`config.mk`:
```
export PLATFORM = ihp-sg13g2
export DESIGN_NAME = lifo_stack
export DESIGN_NICKNAME = d
export VERILOG_FILES = /design/src/rtl/lifo_stack.sv
export SDC_FILE = /design/constraint.sdc
export NUM_CORES = 1
export LEC_CHECK = 0
export ABC_CLOCK_PERIOD_IN_PS = 1690
export BUFFER_PORTS_ARGS = -buffer_cell sg13g2_buf_2
export CAP_MARGIN = 20
export CORE_MARGIN = 25
export CORE_UTILIZATION = 60
export CTS_CLUSTER_SIZE = 7
export DETAILED_ROUTE_END_ITERATION = 6
export PLACE_DENSITY = 0.81
export SYNTH_ARGS = -nofsm -noshare
export SYNTH_HDL_FRONTEND = slang
export SYNTH_SLANG_ARGS = --single-unit
export TNS_END_PERCENT = 100
```
`constraint.sdc`:
```
create_clock -name clk -period 1.69 [get_ports clk]
set_input_delay 0.338 -clock clk [delete_from_list [all_inputs] [get_ports clk]]
set_output_delay 0.338 -clock clk [all_outputs]
set_load 0.01 [all_outputs]
```
`src/rtl/lifo_stack.sv`:
```
// lifo_stack: register-based LIFO with pop-on-read output register,
// combinational top-of-stack peek, and overflow/underflow pulses.
//
// Ports:
//   clk, rst      clock and synchronous active-high reset
//   clear         synchronous flush (stored entries discarded)
//   push, din     write request and data
//   pop           read request; popped word appears on dout next cycle
//   dout          registered popped data (holds when nothing is popped)
//   dout_valid    one-cycle strobe for newly popped data
//   top           combinational peek of the top entry (0 when empty)
//   count         stored entries, 0..DEPTH
//   empty, full   count == 0 / count == DEPTH
//   overflow      one-cycle pulse, push dropped because stack was full
//   underflow     one-cycle pulse, pop with nothing to return
module lifo_stack #(
  parameter int DATA_W = 11,
  parameter int DEPTH  = 16,
  localparam int CNT_W = $clog2(DEPTH + 1)
) (
  input  logic              clk,
  input  logic              rst,
  input  logic              clear,
  input  logic              push,
  input  logic              pop,
  input  logic [DATA_W-1:0] din,
  output logic [DATA_W-1:0] dout,
  output logic              dout_valid,
  output logic [DATA_W-1:0] top,
  output logic [CNT_W-1:0]  count,
  output logic              empty,
  output logic              full,
  output logic              overflow,
  output logic              underflow
);

  localparam int AW = (DEPTH > 1) ? $clog2(DEPTH) : 1;

  logic [DATA_W-1:0] mem_q [DEPTH];

  logic [CNT_W-1:0]  count_q, count_d;
  logic [DATA_W-1:0] dout_q, dout_d;
  logic              dv_q, dv_d;
  logic              ovf_q, ovf_d;
  logic              unf_q, unf_d;

  logic              wr_en;
  logic [AW-1:0]     wr_idx;
  logic [DATA_W-1:0] wr_data;

  logic [CNT_W-1:0]  top_cnt;
  logic [AW-1:0]     top_idx;
  logic [AW-1:0]     nxt_idx;
  logic [DATA_W-1:0] top_val;
  logic              is_empty;
  logic              is_full;

  assign is_empty = (count_q == '0);
  assign is_full  = (count_q == CNT_W'(DEPTH));

  // count-1 is only used as an index while the stack is non-empty,
  // and count is only used as a write index while not full, so the
  // truncation to AW bits never drops a meaningful bit.
  assign top_cnt  = count_q - CNT_W'(1);
  assign top_idx  = top_cnt[AW-1:0];
  assign nxt_idx  = count_q[AW-1:0];
  assign top_val  = is_empty ? '0 : mem_q[top_idx];

  always_comb begin
    count_d = count_q;
    dout_d  = dout_q;
    dv_d    = 1'b0;
    ovf_d   = 1'b0;
    unf_d   = 1'b0;
    wr_en   = 1'b0;
    wr_idx  = nxt_idx;
    wr_data = din;
    if (clear) begin
      count_d = '0;
    end else begin
      case ({push, pop})
        2'b11: begin
          dv_d = 1'b1;
          if (is_empty) begin
            // Bypass: nothing stored, the pushed word is popped directly.
            dout_d = din;
          end else begin
            // Replace the top in place; old top goes out.
            dout_d = top_val;
            wr_en  = 1'b1;
            wr_idx = top_idx;
          end
        end
        2'b10: begin
          if (is_full) begin
            ovf_d = 1'b1;
          end else begin
            wr_en   = 1'b1;
            count_d = count_q + CNT_W'(1);
          end
        end
        2'b01: begin
          if (is_empty) begin
            unf_d = 1'b1;
          end else begin
            dout_d  = top_val;
            dv_d    = 1'b1;
            count_d = top_cnt;
          end
        end
        default: ;
      endcase
    end
  end

  always_ff @(posedge clk) begin
    if (rst) begin
      count_q <= '0;
      dout_q  <= '0;
      dv_q    <= 1'b0;
      ovf_q   <= 1'b0;
      unf_q   <= 1'b0;
    end else begin
      count_q <= count_d;
      dout_q  <= dout_d;
      dv_q    <= dv_d;
      ovf_q   <= ovf_d;
      unf_q   <= unf_d;
    end
  end

  // Storage is never reset; stale words are unreachable once count drops.
  always_ff @(posedge clk) begin
    if (wr_en && !rst) begin
      mem_q[wr_idx] <= wr_data;
    end
  end

  assign dout       = dout_q;
  assign dout_valid = dv_q;
  assign top        = top_val;
  assign count      = count_q;
  assign empty      = is_empty;
  assign full       = is_full;
  assign overflow   = ovf_q;
  assign underflow  = unf_q;

endmodule

```
-- After elaboration in Yosys (flattened, before gate mapping)
Memory sizes are Yosys's and may differ from the RTL's.
Index checks and enable logic that the tools add are counted.
W data, S select, Z words.
- memories kept: 1
- logic and storage cells: 46
- bits in registers: 19
- memory bits (writable): 176
- input port bits: 16
- bitwise operators: 3
- add/sub/neg operators: 2
- reduce and logical (&&, ||, !) cells: 10
- equality and inequality tests: 6
- muxes and demuxes: 19
- memory list (name ; depth ; width ; read ports ; clocked after memory_dff ; write ports ; RTL line ; source):
    mem_q ; 16 ; 11 ; 1 ; 0 ; 1 ; 39 ; logic [DATA_W-1:0] mem_q [DEPTH];
- operator list (kind ; count):
    $mux W11 ; 3
    $pmux W11 S2 ; 1
    $mux W4 ; 3
    $mux W5 ; 2
    $pmux W5 S2 ; 1
    $mux W1 ; 7
    $reduce_and A3 Y1 ; 2
    $reduce_or A3 Y1 ; 2
    $add A5 B1 Y5 const B ; 1
    $eq A5 B5 Y1 const B ; 1
    $logic_not A5 Y1 ; 1
    $sub A5 B1 Y5 const B ; 1
    $eq A2 B2 Y1 const B ; 2
    $ne A2 B2 Y1 const B ; 2
    $pmux W1 S2 ; 2
    $reduce_bool A2 Y1 ; 2
    $not A1 Y1 ; 3
    $eq A2 B1 Y1 const B ; 1
    $reduce_or A2 Y1 ; 1
    $logic_and A1 B1 Y1 ; 1
    $logic_not A1 Y1 ; 1

-- Longest topological paths before layout
Gate-level depths: netlist of the first run.
- depth in word-level cells: 7
- gate-level depth with buffers: 10
- depth with buffers taken out: 6

-- Worst setup path before layout of the first run
OpenSTA, ideal clock, no wires.
- kind: in2reg
- from: input pop
- to: memory mem_q[12][1]
- data required time: 1.568 ns
- path slack: 0.229 ns
- arrival: 1.338 ns
- stages: 9
- setup time: 0.122 ns
- path through: buf_16 nor2b_2 and2_2 buf_8 nor2_2 nor4_2 nor2b_2 buf_8 mux2_1
- longest elaborated chain between the ends: 6
- RTL lines (item ; RTL line ; source):
    from (decl) ; 25 ; input logic pop,
    $eq A2 B2 Y1 ; 81 ; case ({push, pop})
    $pmux W1 S2 ; 81 ;
    $mux W1 ; 78 ; if (clear) begin
    $logic_and A1 B1 Y1 ; 134 ; if (wr_en && !rst) begin
    $mux W1 ; 134 ;
    $mux W1 (not written as such) ; 135 ; mem_q[wr_idx] <= wr_data;
    to (decl) ; 39 ;
Parallel ways exist; a longest one is shown, timed or not.

-- Final worst setup path of the first run
- from: register count_q[1], in the netlist count[1]
- to: output top[9]
- longest elaborated chain between the ends: 3
- RTL lines (item ; RTL line ; source):
    from (decl) ; 41 ; logic [CNT_W-1:0] count_q, count_d;
    from (signal assigned) ; 124 ; count_q <= count_d;
    $sub A5 B1 Y5 ; 64 ; assign top_cnt = count_q - CNT_W'(1);
    $mem_v2 Z16 W11 ; - ;
    $mux W11 (*) ; 67 ; assign top_val = is_empty ? '0 : mem_q[top_idx];
    to (decl) ; 29 ; output logic [DATA_W-1:0] top,
Every way passes the cells marked *; elsewhere a longest branch is shown, timed or not.

==> flow_metrics.py, run 1 <==
metrics = {
    "cts": {
        "cts_tree": "done",
        "htreeDepth": 5,
        "clock_latency_ns": 0.37,
        "clock-root-buffer": "buf_8",
        "cts_buffers": 49,
        "ctsLongestPathBuffers": 3,
        "clk_pin_slew_ns": 0.03,
        "cts.sinks": 195,
    },
    "final_layout": {
        "nets": 1273,
        "fillerInstances": 1090,
        "drive_above_1_share": 0.203,
        "antennaDiodeCount": 0,
        "layoutNonFillerInstCount": 1258,
        "area_growth_pct": 26.5,
    },
    "critical_path": {
        "cp.arrival_ns": 1.68,
        "crit_type": "reg -> out",
        "crit_required_ns": 1.35,
        "ff2ff_path_depth": 16,
        "startpoint_type": "flip-flop",
        "crit_path_end_kind": "output pin",
        "critPathMaxFanout": 6,
        "r2r_setup_slack_ns": -0.31,
    },
    "sta": {
        "setup_slack_ns": -0.325,
        "hold_violations": 0,
        "whs_ns": 0.188,
        "fin_crit_ns": 2.01,
        "maxSlewViolCount": 0,
        "slew_headroom": 0.805,
        "setup_violations": 12,
        "finalSetupTns_ns": -3.51,
        "worst-slew-pin-transition_ns": 0.488,
        "fin_crit_sh": 1.19,
        "grt_setup_unrepaired": "true",
        "timing.fmax_mhz": 496,
        "drv_fanout": 1,
        "skew_ns": 0.00729,
    },
    "route": {
        "dr_wl_metal4_microns": 2840,
        "wl_metal3_microns": 16200,
        "avgViaCountPerCell": 6.29,
        "wl_per_cell_microns": 31.6,
        "postRouteAntennaNets": 0,
        "vias": 7913,
        "drt-pass1-iter-count": 5,
        "drc": 0,
        "drt-metal2-wl_microns": 20600,
        "maxUsedRoutingLayer": "Metal5",
        "drtIter0Drc": 636,
        "wl_microns": 39700,
    },
    "synthesis": {
        "synth_common_cells": "195 x dfrbpq_1, 185 x mux2_1, 50 x a21oi_1",
        "synth_area_leaders": "dfrbpq_1 54%, mux2_1 19%, a21oi_1 2.5%, a221oi_1 2.4%, o21ai_1 2.1%",
        "netlist_area_sq_um": 17800,
        "yosys.area.top_type": "dfrbpq_1",
        "yosysMostFrequentCell": "dfrbpq_1",
        "ys_seq_area_frac": 0.537,
        "synth-seq-cells": 195,
        "yosysWarnings": 1,
        "yosys.area.top_type_share": 0.537,
        "synth_ff_type": "dfrbpq_1",
        "synthCells": 856,
        "synth_area_per_cell_sq_um": 20.8,
        "synth_cell_types": 40,
    },
    "floorplan": {
        "die_h_microns": 222,
        "std_cell_rows": 45,
        "die_x_microns": 222,
        "taps": 0,
        "dieArea_sq_um": 49400,
        "coreArea_sq_um": 29100,
        "start_util": 0.611,
        "pin_count": 48,
    },
    "placed_design": {
        "gp_congestion": 0.515,
        "numPlacedInstances": 1160,
        "io_buffers": 47,
        "dp_hpwl_microns": 27800,
    },
    "grt": {
        "track_usage": 0.106,
        "antenna_found_initial": 0,
        "grt_pass1_vias": 7990,
        "grt_max_degree": 17,
        "overflow": 0,
        "grt_pass1_wl_microns": 58600,
    },
    "min_path": {
        "hold_path.class": "in -> reg",
        "worstHoldPathCells": 2,
    },
    "pwr": {
        "p_leak_nw": 601,
        "power.density_nw_per_um2": 516,
        "power_w": 0.0116,
        "peakVddDrop_mv": 9.49,
    },
    "flow_run": {
        "cap_violations": 0,
    },
    "status": {
        "violations": "fanout limit, setup timing",
        "status": "finished with violations",
    },
}
## sequential cells by signal, summed over array words and instances (netlist names)
name,flops
overflow,1
dout,11
count,5
mem_q,176
dout_valid,1
underflow,1
## critical path: stages, from the launching register on
cell and delay (ns):
dfrbpq_2 0.23, or2_1 0.14, o21ai_1 0.18, nand2b_2 0.15, buf_8 0.12, buf_8 0.07, a21oi_2 0.07, a22oi_1 0.15
nor2_1 0.10, buf_2 0.10
## metrics by stage
| stage | instance area, sq um | util | setup WS, ns |
|---|---|---|---|
| after floorplan | 19200 | - | 0.229 |
| after global placement | 19900 | 0.684 | 0.0162 |
| after detailed placement | 19900 | 0.684 | -0.00300 |
| after CTS | 22200 | 0.761 | -0.246 |
| after global routing | 22500 | 0.773 | -0.395 |
| final | 22500 | 0.773 | -0.325 |
## power by group
| group | switching [W] | internal [W] |
|---|---|---|
| Combinational | 0.000402 | 0.000339 |
| Sequential | 0.0000888 | 0.00655 |
| Clock | 0.00142 | 0.00281 |
## timing repair
item / in CTS / in global routing
setup endpoints to repair: 14 / 20
setup buffers: 50 / 22
hold buffers: 0 / 0
gates resized for setup: 67 / 65
pin swaps: 21 / 30
## kinds of logic after synthesis
| logic type | after synthesis | synth area share |
|---|---|---|
| multiplexers | 189 | 0.197 |
| AO/OA/AOI/OAI | 175 | 0.106 |
| other | 1 | 0.000408 |
| XOR/XNOR | 5 | 0.00408 |
| AND/OR/NAND/NOR | 183 | 0.0937 |
| flip-flops | 195 | 0.537 |
| buffers and inverters | 108 | 0.0622 |
## worst paths after layout
path                         start                     end
max          count[1]$_SDFFE_PP0P_                  top[9]
min                        din[10]  mem_q[5][10]$_DFFE_PP_
max reg2reg  count[1]$_SDFFE_PP0P_    dout[0]$_SDFFE_PP0P_
min reg2reg   dout[3]$_SDFFE_PP0P_    dout[3]$_SDFFE_PP0P_
## placed cells by master (no fill, tap or decap), types with 2 or more instances in the layout
master	instances
a22oi_1	32
nor2_1	37
buf_1	104
nand3_1	8
a221oi_1	30
xnor2_1	4
nor4_2	5
mux4_1	4
dfrbpq_2	4
inv_4	4
and2_1	12
nor2b_2	6
nor2b_1	12
nor2_2	19
nand2_2	7
or4_1	3
a21oi_1	35
buf_16	18
a21oi_2	17
or2_1	3
inv_1	21
nor4_1	4
nand2b_1	23
buf_8	60
nand2_1	25
mux2_1	185
buf_2	88
nand4_1	2
nor3_1	8
nor3_2	4
dfrbpq_1	191
a21o_1	19
o21ai_1	42
buf_4	21
tiehi	195
## per-layer routing
metal	up-vias	global-route usage
Metal1	3819	-
Metal2	3691	0.273
Metal3	398	0.157
Metal4	5	0.00623
Metal5	-	0
## cell type report
type | count | area [sq um] | share of cell area
clock buffers | 49 | 1500 | 0.0668
flip-flops and latches | 195 | 9560 | 0.424
inverters | 22 | 142 | 0.00628
repair buffers | 242 | 2590 | 0.115
multi-input cells | 552 | 7310 | 0.324
tie cells | 195 | 1420 | 0.0628
clock inverters | 3 | 16.3 | 0.000725
Power figures use the tool's default switching activity.
==> inputs of run 2 (changes only) <==
--- a/config.mk
+++ b/config.mk
@@ -9,10 +9,10 @@
 export BUFFER_PORTS_ARGS = -buffer_cell sg13g2_buf_2
 export CAP_MARGIN = 20
 export CORE_MARGIN = 25
-export CORE_UTILIZATION = 60
+export CORE_UTILIZATION = 51
 export CTS_CLUSTER_SIZE = 7
 export DETAILED_ROUTE_END_ITERATION = 6
-export PLACE_DENSITY = 0.81
+export PLACE_DENSITY = 0.71
 export SYNTH_ARGS = -nofsm -noshare
 export SYNTH_HDL_FRONTEND = slang
 export SYNTH_SLANG_ARGS = --single-unit
==> run 2 against run 1 <==
Effect of this change: the flow still finishes with violations (fanout limit, setup timing); sequential power hardly changed; fmax is 1.8% lower; clock-buffer cell count stayed put; final cell count is 0.72% higher; setup slack worse by 0.036 ns; largest cell class unchanged; critical path type unchanged; combinational power is 0.5% lower.
==> flow_metrics.py, run 2 (synthesis gave the netlist of run 1 again) <==
metrics = {
    "sta": {
        "setup_slack_ns": -0.361,
        "worst-slew-pin-transition_ns": 0.505,
        "hold_violations": 0,
        "setup_violations": 15,
        "fin_crit_sh": 1.21,
        "maxSlewViolCount": 0,
        "finalSetupTns_ns": -3.48,
        "drv_fanout": 1,
        "whs_ns": 0.176,
        "slew_headroom": 0.799,
        "fin_crit_ns": 2.05,
        "timing.fmax_mhz": 488,
        "grt_setup_unrepaired": "true",
        "skew_ns": 0.00751,
    },
    "route": {
        "wl_per_cell_microns": 29.9,
        "wl_microns": 37900,
        "vias": 7634,
        "drc": 0,
        "drtIter0Drc": 544,
        "avgViaCountPerCell": 6.03,
        "drt-pass1-iter-count": 4,
        "postRouteAntennaNets": 0,
    },
    "placed_design": {
        "io_buffers": 47,
        "numPlacedInstances": 1151,
        "gp_congestion": 0.490,
        "dp_hpwl_microns": 28400,
    },
    "critical_path": {
        "cpMostUsedCell": "buf_1",
        "cp.buffers_inverters": 5,
        "crit_path_end_kind": "output pin",
        "crit_family": "buffers and inverters",
        "ff2ff_path_depth": 19,
        "slowest_delay_ns": 0.22,
        "r2r_start": "count[1]$_SDFFE_PP0P_",
        "crit_required_ns": 1.35,
        "cp_slowest_cell": "dfrbpq_2",
        "crit_type": "reg -> out",
        "cp.arrival_ns": 1.71,
        "r2r_setup_slack_ns": -0.26,
        "startpoint_type": "flip-flop",
        "path_cells": "or2_1, o21ai_1, buf_1, nand2b_2, buf_8, buf_1, buf_1, a21oi_1, a22oi_1, nor2_1, buf_2",
        "r2r_end": "dout[10]$_SDFFE_PP0P_",
        "critPathMaxFanout": 4,
    },
    "cts": {
        "clk_pin_slew_ns": 0.03,
        "hold_buffers": 0,
        "clock-root-buffer": "buf_8",
        "ctsLongestPathBuffers": 3,
        "clock_latency_ns": 0.38,
        "cts_tree": "done",
        "htreeDepth": 5,
        "cts.sinks": 195,
        "cts_buffers": 49,
    },
    "final_layout": {
        "area_growth_pct": 27.5,
        "top_register": "mem_q",
        "layoutNonFillerInstCount": 1267,
        "layout.area.seq_sq_um": 9560,
        "final_cell_mix": "195 x tiehi, 191 x dfrbpq_1, 185 x mux2_1",
        "drive_above_1_share": 0.200,
        "nets": 1282,
        "post-route-util": 0.658,
        "antennaDiodeCount": 0,
        "fillerInstances": 1596,
        "final_common_cell": "tiehi",
        "multi_input_area_sq_um": 7280,
        "largest_register_ffs": 176,
    },
    "min_path": {
        "worstHoldEndpoint": "count[3]$_SDFFE_PP0P_",
        "worstHoldPathCells": 3,
        "worstHoldStart": "rst",
        "hold_path.class": "in -> reg",
    },
    "floorplan": {
        "start_util": 0.516,
        "die_h_microns": 237,
        "coreArea_sq_um": 34500,
        "pin_count": 48,
        "die_x_microns": 237,
        "dieArea_sq_um": 56100,
        "std_cell_rows": 49,
        "taps": 0,
    },
    "grt": {
        "grt_pass1_wl_microns": 57200,
        "busiest_layer": "Metal2",
        "use_metal3": 0.142,
        "grt_pass1_vias": 7853,
        "track_usage": 0.0900,
        "grtUsagemetal4": 0.00337,
        "grt_max_degree": 17,
        "grt_use_metal2": 0.224,
        "antenna_found_initial": 0,
        "overflow": 0,
    },
    "status": {
        "violations": "fanout limit, setup timing",
        "status": "finished with violations",
    },
    "pwr": {
        "peakVddDrop_mv": 12.2,
        "p_leak_nw": 904,
        "power.density_nw_per_um2": 512,
        "power_w": 0.0116,
    },
    "flow_run": {
        "cap_violations": 0,
    },
}
[run 2: cell types whose count changed in the layout (fill, tap and decap cells not counted), moves of 2 or more]
cell     before  now
buf_8        60   71
buf_4        21   14
buf_1       104  110
nor2_1       37   40
nor2_2       19   16
a21oi_1      35   37
a21oi_2      17   15
inv_2         0    2
nor3_1        8   10
nor3_2        4    2
[run 2: report_power, final]
group / internal [W] / switching [W]
combinational: 0.000349 / 0.000389
clock: 0.00281 / 0.00143
sequential: 0.00655 / 0.0000840
[run 2: worst min-delay path, stage by stage]
cell and delay [ns]:
buf_2 0.08, nor2_2 0.04, and2_1 0.06
[run 2: worst max-delay path by stage]
stage | slack [ns] | startpoint | endpoint | cells after the start
after global placement | -0.005 | clear | mem_q[3][10]$_DFFE_PP_ | 8
after detailed placement | -0.005 | count[1]$_SDFFE_PP0P_ | top[2] | 8
final | -0.36 | count[1]$_SDFFE_PP0P_ | top[0] | 11
after CTS | -0.29 | count[1]$_SDFFE_PP0P_ | top[9] | 8
after global routing | -0.52 | count[1]$_SDFFE_PP0P_ | top[0] | 11
after floorplan | 0.23 | pop | mem_q[12][1]$_DFFE_PP_ | 9
[run 2: cell type report]
class                           count  area share
Inverter                           22     0.00616
Timing Repair Buffer              251       0.122
Clock inverter                      3    0.000720
Tie cell                          195      0.0624
Clock buffer                       49      0.0663
Sequential cell                   195       0.421
Multi-Input combinational cell    552       0.321
[run 2: repair_timing]
action | 4_1_cts | 5_1_grt
pin swaps | 13 | 31
setup buffers | 60 | 35
gates resized for setup | 41 | 78
endpoints found under the setup margin | 13 | 90
[run 2: stage by stage]
stage	area, sq um	worst slack [ns]
final	22700	-0.361
after global routing	22700	-0.521
after CTS	22100	-0.293
after detailed placement	20000	-0.00487
after global placement	20000	-0.00549
after floorplan	19200	0.229
[run 2: metal layers]
| metal | wire length (microns) | vias up |
|---|---|---|
| Metal1 | - | 3833 |
| Metal2 | 19900 | 3545 |
| Metal3 | 16200 | 254 |
| Metal4 | 1740 | 2 |
| Metal5 | 0 | - |
==> inputs of run 3 (changes only) <==
--- a/config.mk
+++ b/config.mk
@@ -13,6 +13,7 @@
 export CTS_CLUSTER_SIZE = 7
 export DETAILED_ROUTE_END_ITERATION = 6
 export PLACE_DENSITY = 0.71
+export SKIP_LAST_GASP = 1
 export SYNTH_ARGS = -nofsm -noshare
 export SYNTH_HDL_FRONTEND = slang
 export SYNTH_SLANG_ARGS = --single-unit
==> run 3 against run 2 <==
Effect of this change: the flow still finishes with violations (fanout limit, setup timing); final cell count grew 0.24%; clock skew grew 0.00058 ns; core utilization is the same; final area is the same; critical path type unchanged; largest power group unchanged.
==> flow_metrics.py, run 3 (synthesis gave the netlist of run 1 again) <==
metrics = {
    "cts": {
        "cts_tree": "done",
        "ctsLongestPathBuffers": 3,
        "cts_buffers": 49,
        "clock-root-buffer": "buf_8",
        "clk_pin_slew_ns": 0.03,
        "cts.sinks": 195,
        "htreeDepth": 5,
        "clock_latency_ns": 0.37,
        "hold_buffers": 0,
    },
    "status": {
        "status": "finished with violations",
        "violations": "fanout limit, setup timing",
    },
    "final_layout": {
        "layout.area.seq_sq_um": 9560,
        "area_growth_pct": 27.5,
        "fillerInstances": 1600,
        "final_cell_mix": "195 x tiehi, 191 x dfrbpq_1, 185 x mux2_1",
        "drive_above_1_share": 0.198,
        "top_register": "mem_q",
        "layoutNonFillerInstCount": 1270,
        "final_common_cell": "tiehi",
        "nets": 1285,
        "final_area_sq_um": 22700,
        "antennaDiodeCount": 0,
        "largest_register_ffs": 176,
        "multi_input_area_sq_um": 7280,
    },
    "sta": {
        "skew_ns": 0.00809,
        "setup_violations": 55,
        "maxSlewViolCount": 0,
        "grt_setup_unrepaired": "true",
        "drv_fanout": 1,
        "slew_headroom": 0.801,
        "fin_crit_sh": 1.22,
        "setup_slack_ns": -0.378,
        "timing.fmax_mhz": 483,
        "whs_ns": 0.182,
        "worst-slew-pin-transition_ns": 0.498,
        "fin_crit_ns": 2.07,
        "hold_violations": 0,
    },
    "grt": {
        "grt_max_degree": 17,
        "track_usage": 0.0898,
        "overflow": 0,
        "grt_pass1_wl_microns": 57100,
        "antenna_found_initial": 0,
        "grt_pass1_vias": 7839,
    },
    "pwr": {
        "power.share.combinational": 0.063,
        "peakVddDrop_mv": 8.63,
        "swShare": 0.164,
        "power.density_nw_per_um2": 512,
        "p_leak_nw": 904,
        "power.switching_w": 0.00190,
        "clockPowerShare": 0.365,
        "p_int_w": 0.00971,
        "pwr-share-seq": 0.571,
    },
    "critical_path": {
        "r2r_end": "dout[10]$_SDFFE_PP0P_",
        "ff2ff_path_depth": 20,
        "critPathMaxFanout": 4,
        "r2r_setup_slack_ns": -0.31,
        "startpoint_type": "flip-flop",
        "crit_start": "count[1]$_SDFFE_PP0P_",
        "crit_type": "reg -> out",
        "cp.arrival_ns": 1.73,
        "endpoint": "top[0]",
        "r2r_start": "count[1]$_SDFFE_PP0P_",
        "crit_required_ns": 1.35,
        "crit_path_end_kind": "output pin",
    },
    "floorplan": {
        "pin_count": 48,
        "start_util": 0.516,
        "std_cell_rows": 49,
        "taps": 0,
        "die_x_microns": 237,
        "die_h_microns": 237,
        "dieArea_sq_um": 56100,
        "coreArea_sq_um": 34500,
    },
    "route": {
        "postRouteAntennaNets": 0,
        "wl_per_cell_microns": 29.8,
        "wl_microns": 37800,
        "drt-pass1-iter-count": 5,
        "vias": 7574,
        "drc": 0,
        "drtIter0Drc": 533,
        "avgViaCountPerCell": 5.96,
    },
    "placed_design": {
        "dp_hpwl_microns": 28400,
        "placed_cell_area_sq_um": 20000,
        "dp_slack_ns": -0.00487,
        "gp_congestion": 0.490,
        "io_buffers": 47,
        "numPlacedInstances": 1151,
    },
    "min_path": {
        "hold_path.class": "in -> reg",
        "worstHoldStart": "rst",
    },
    "flow_run": {
        "cap_violations": 0,
    },
}
==> run 3: changes by cell type in the layout (fill, tap and decap cells not counted) <==
cell	change
a21oi_1	-1
or2_2	+1
buf_1	+5
buf_2	-1
buf_8	-1
nor4_2	-1
or2_1	-1
nor4_1	+1
a21oi_2	+1
==> run 3: per-layer routing <==
layer / track usage / wire length, microns / vias to the layer above / part of all wire
Metal1: - / - / 3830 / -
Metal2: 0.223 / 19800 / 3500 / 0.52
Metal3: 0.141 / 16200 / 240 / 0.43
Metal4: 0.00337 / 1770 / 4 / 0.047
Metal5: 0 / 31 / - / 0.00082
==> run 3: worst max-delay path: stages (launching register included) <==
cell and delay [ns]:
dfrbpq_2 0.22, or2_1 0.14, o21ai_1 0.17, buf_1 0.13, nand2b_2 0.08, buf_8 0.10, buf_2 0.08, buf_1 0.07
a21oi_1 0.06, a22oi_1 0.13, nor2_1 0.09, buf_2 0.09
==> run 3: cell type report <==
cell class | count | area share
tie cells | 195 | 0.0624
clock inverters | 3 | 0.000720
multi-input cells | 552 | 0.321
repair buffers | 254 | 0.123
clock buffers | 49 | 0.0663
flip-flops and latches | 195 | 0.421
inverters | 22 | 0.00616
==> run 3: power by group through the flow <==
stage                     clock network [W]  logic [W]  registers, W
after floorplan                           0   0.000434       0.00666
after global placement                    0   0.000603       0.00668
after detailed placement                  0   0.000610       0.00669
after CTS                           0.00425   0.000662       0.00663
after global routing                0.00445   0.000810       0.00665
final                               0.00424   0.000737       0.00663
==> run 3: worst min path at each step <==
stage,end,slack [ns],cells past startpoint
6_report,count[3]$_SDFFE_PP0P_,0.18,3
3_5_place_dp,dout[7]$_SDFFE_PP0P_,0.29,2
3_3_place_gp,dout[3]$_SDFFE_PP0P_,0.29,2
2_1_floorplan,mem_q[13][2]$_DFFE_PP_,0.30,1
4_1_cts,count[3]$_SDFFE_PP0P_,0.16,3
5_1_grt,count[3]$_SDFFE_PP0P_,0.16,3
==> run 3: through the flow <==
step                 util  power [W]   TNS, ns
detailed placement  0.580    0.00730  -0.00574
CTS                 0.640     0.0115     -3.65
global route        0.658     0.0119    -10.58
global placement    0.580    0.00728  -0.00581
floorplan               -    0.00709         0
finish              0.658     0.0116     -5.18
==> run 3: repair_timing <==
action                                  CTS  global route
endpoints found under the setup margin   13            90
gates cloned                              0             0
pin swaps                                13            35
resized for setup                        37            84
setup buffers                            60            39
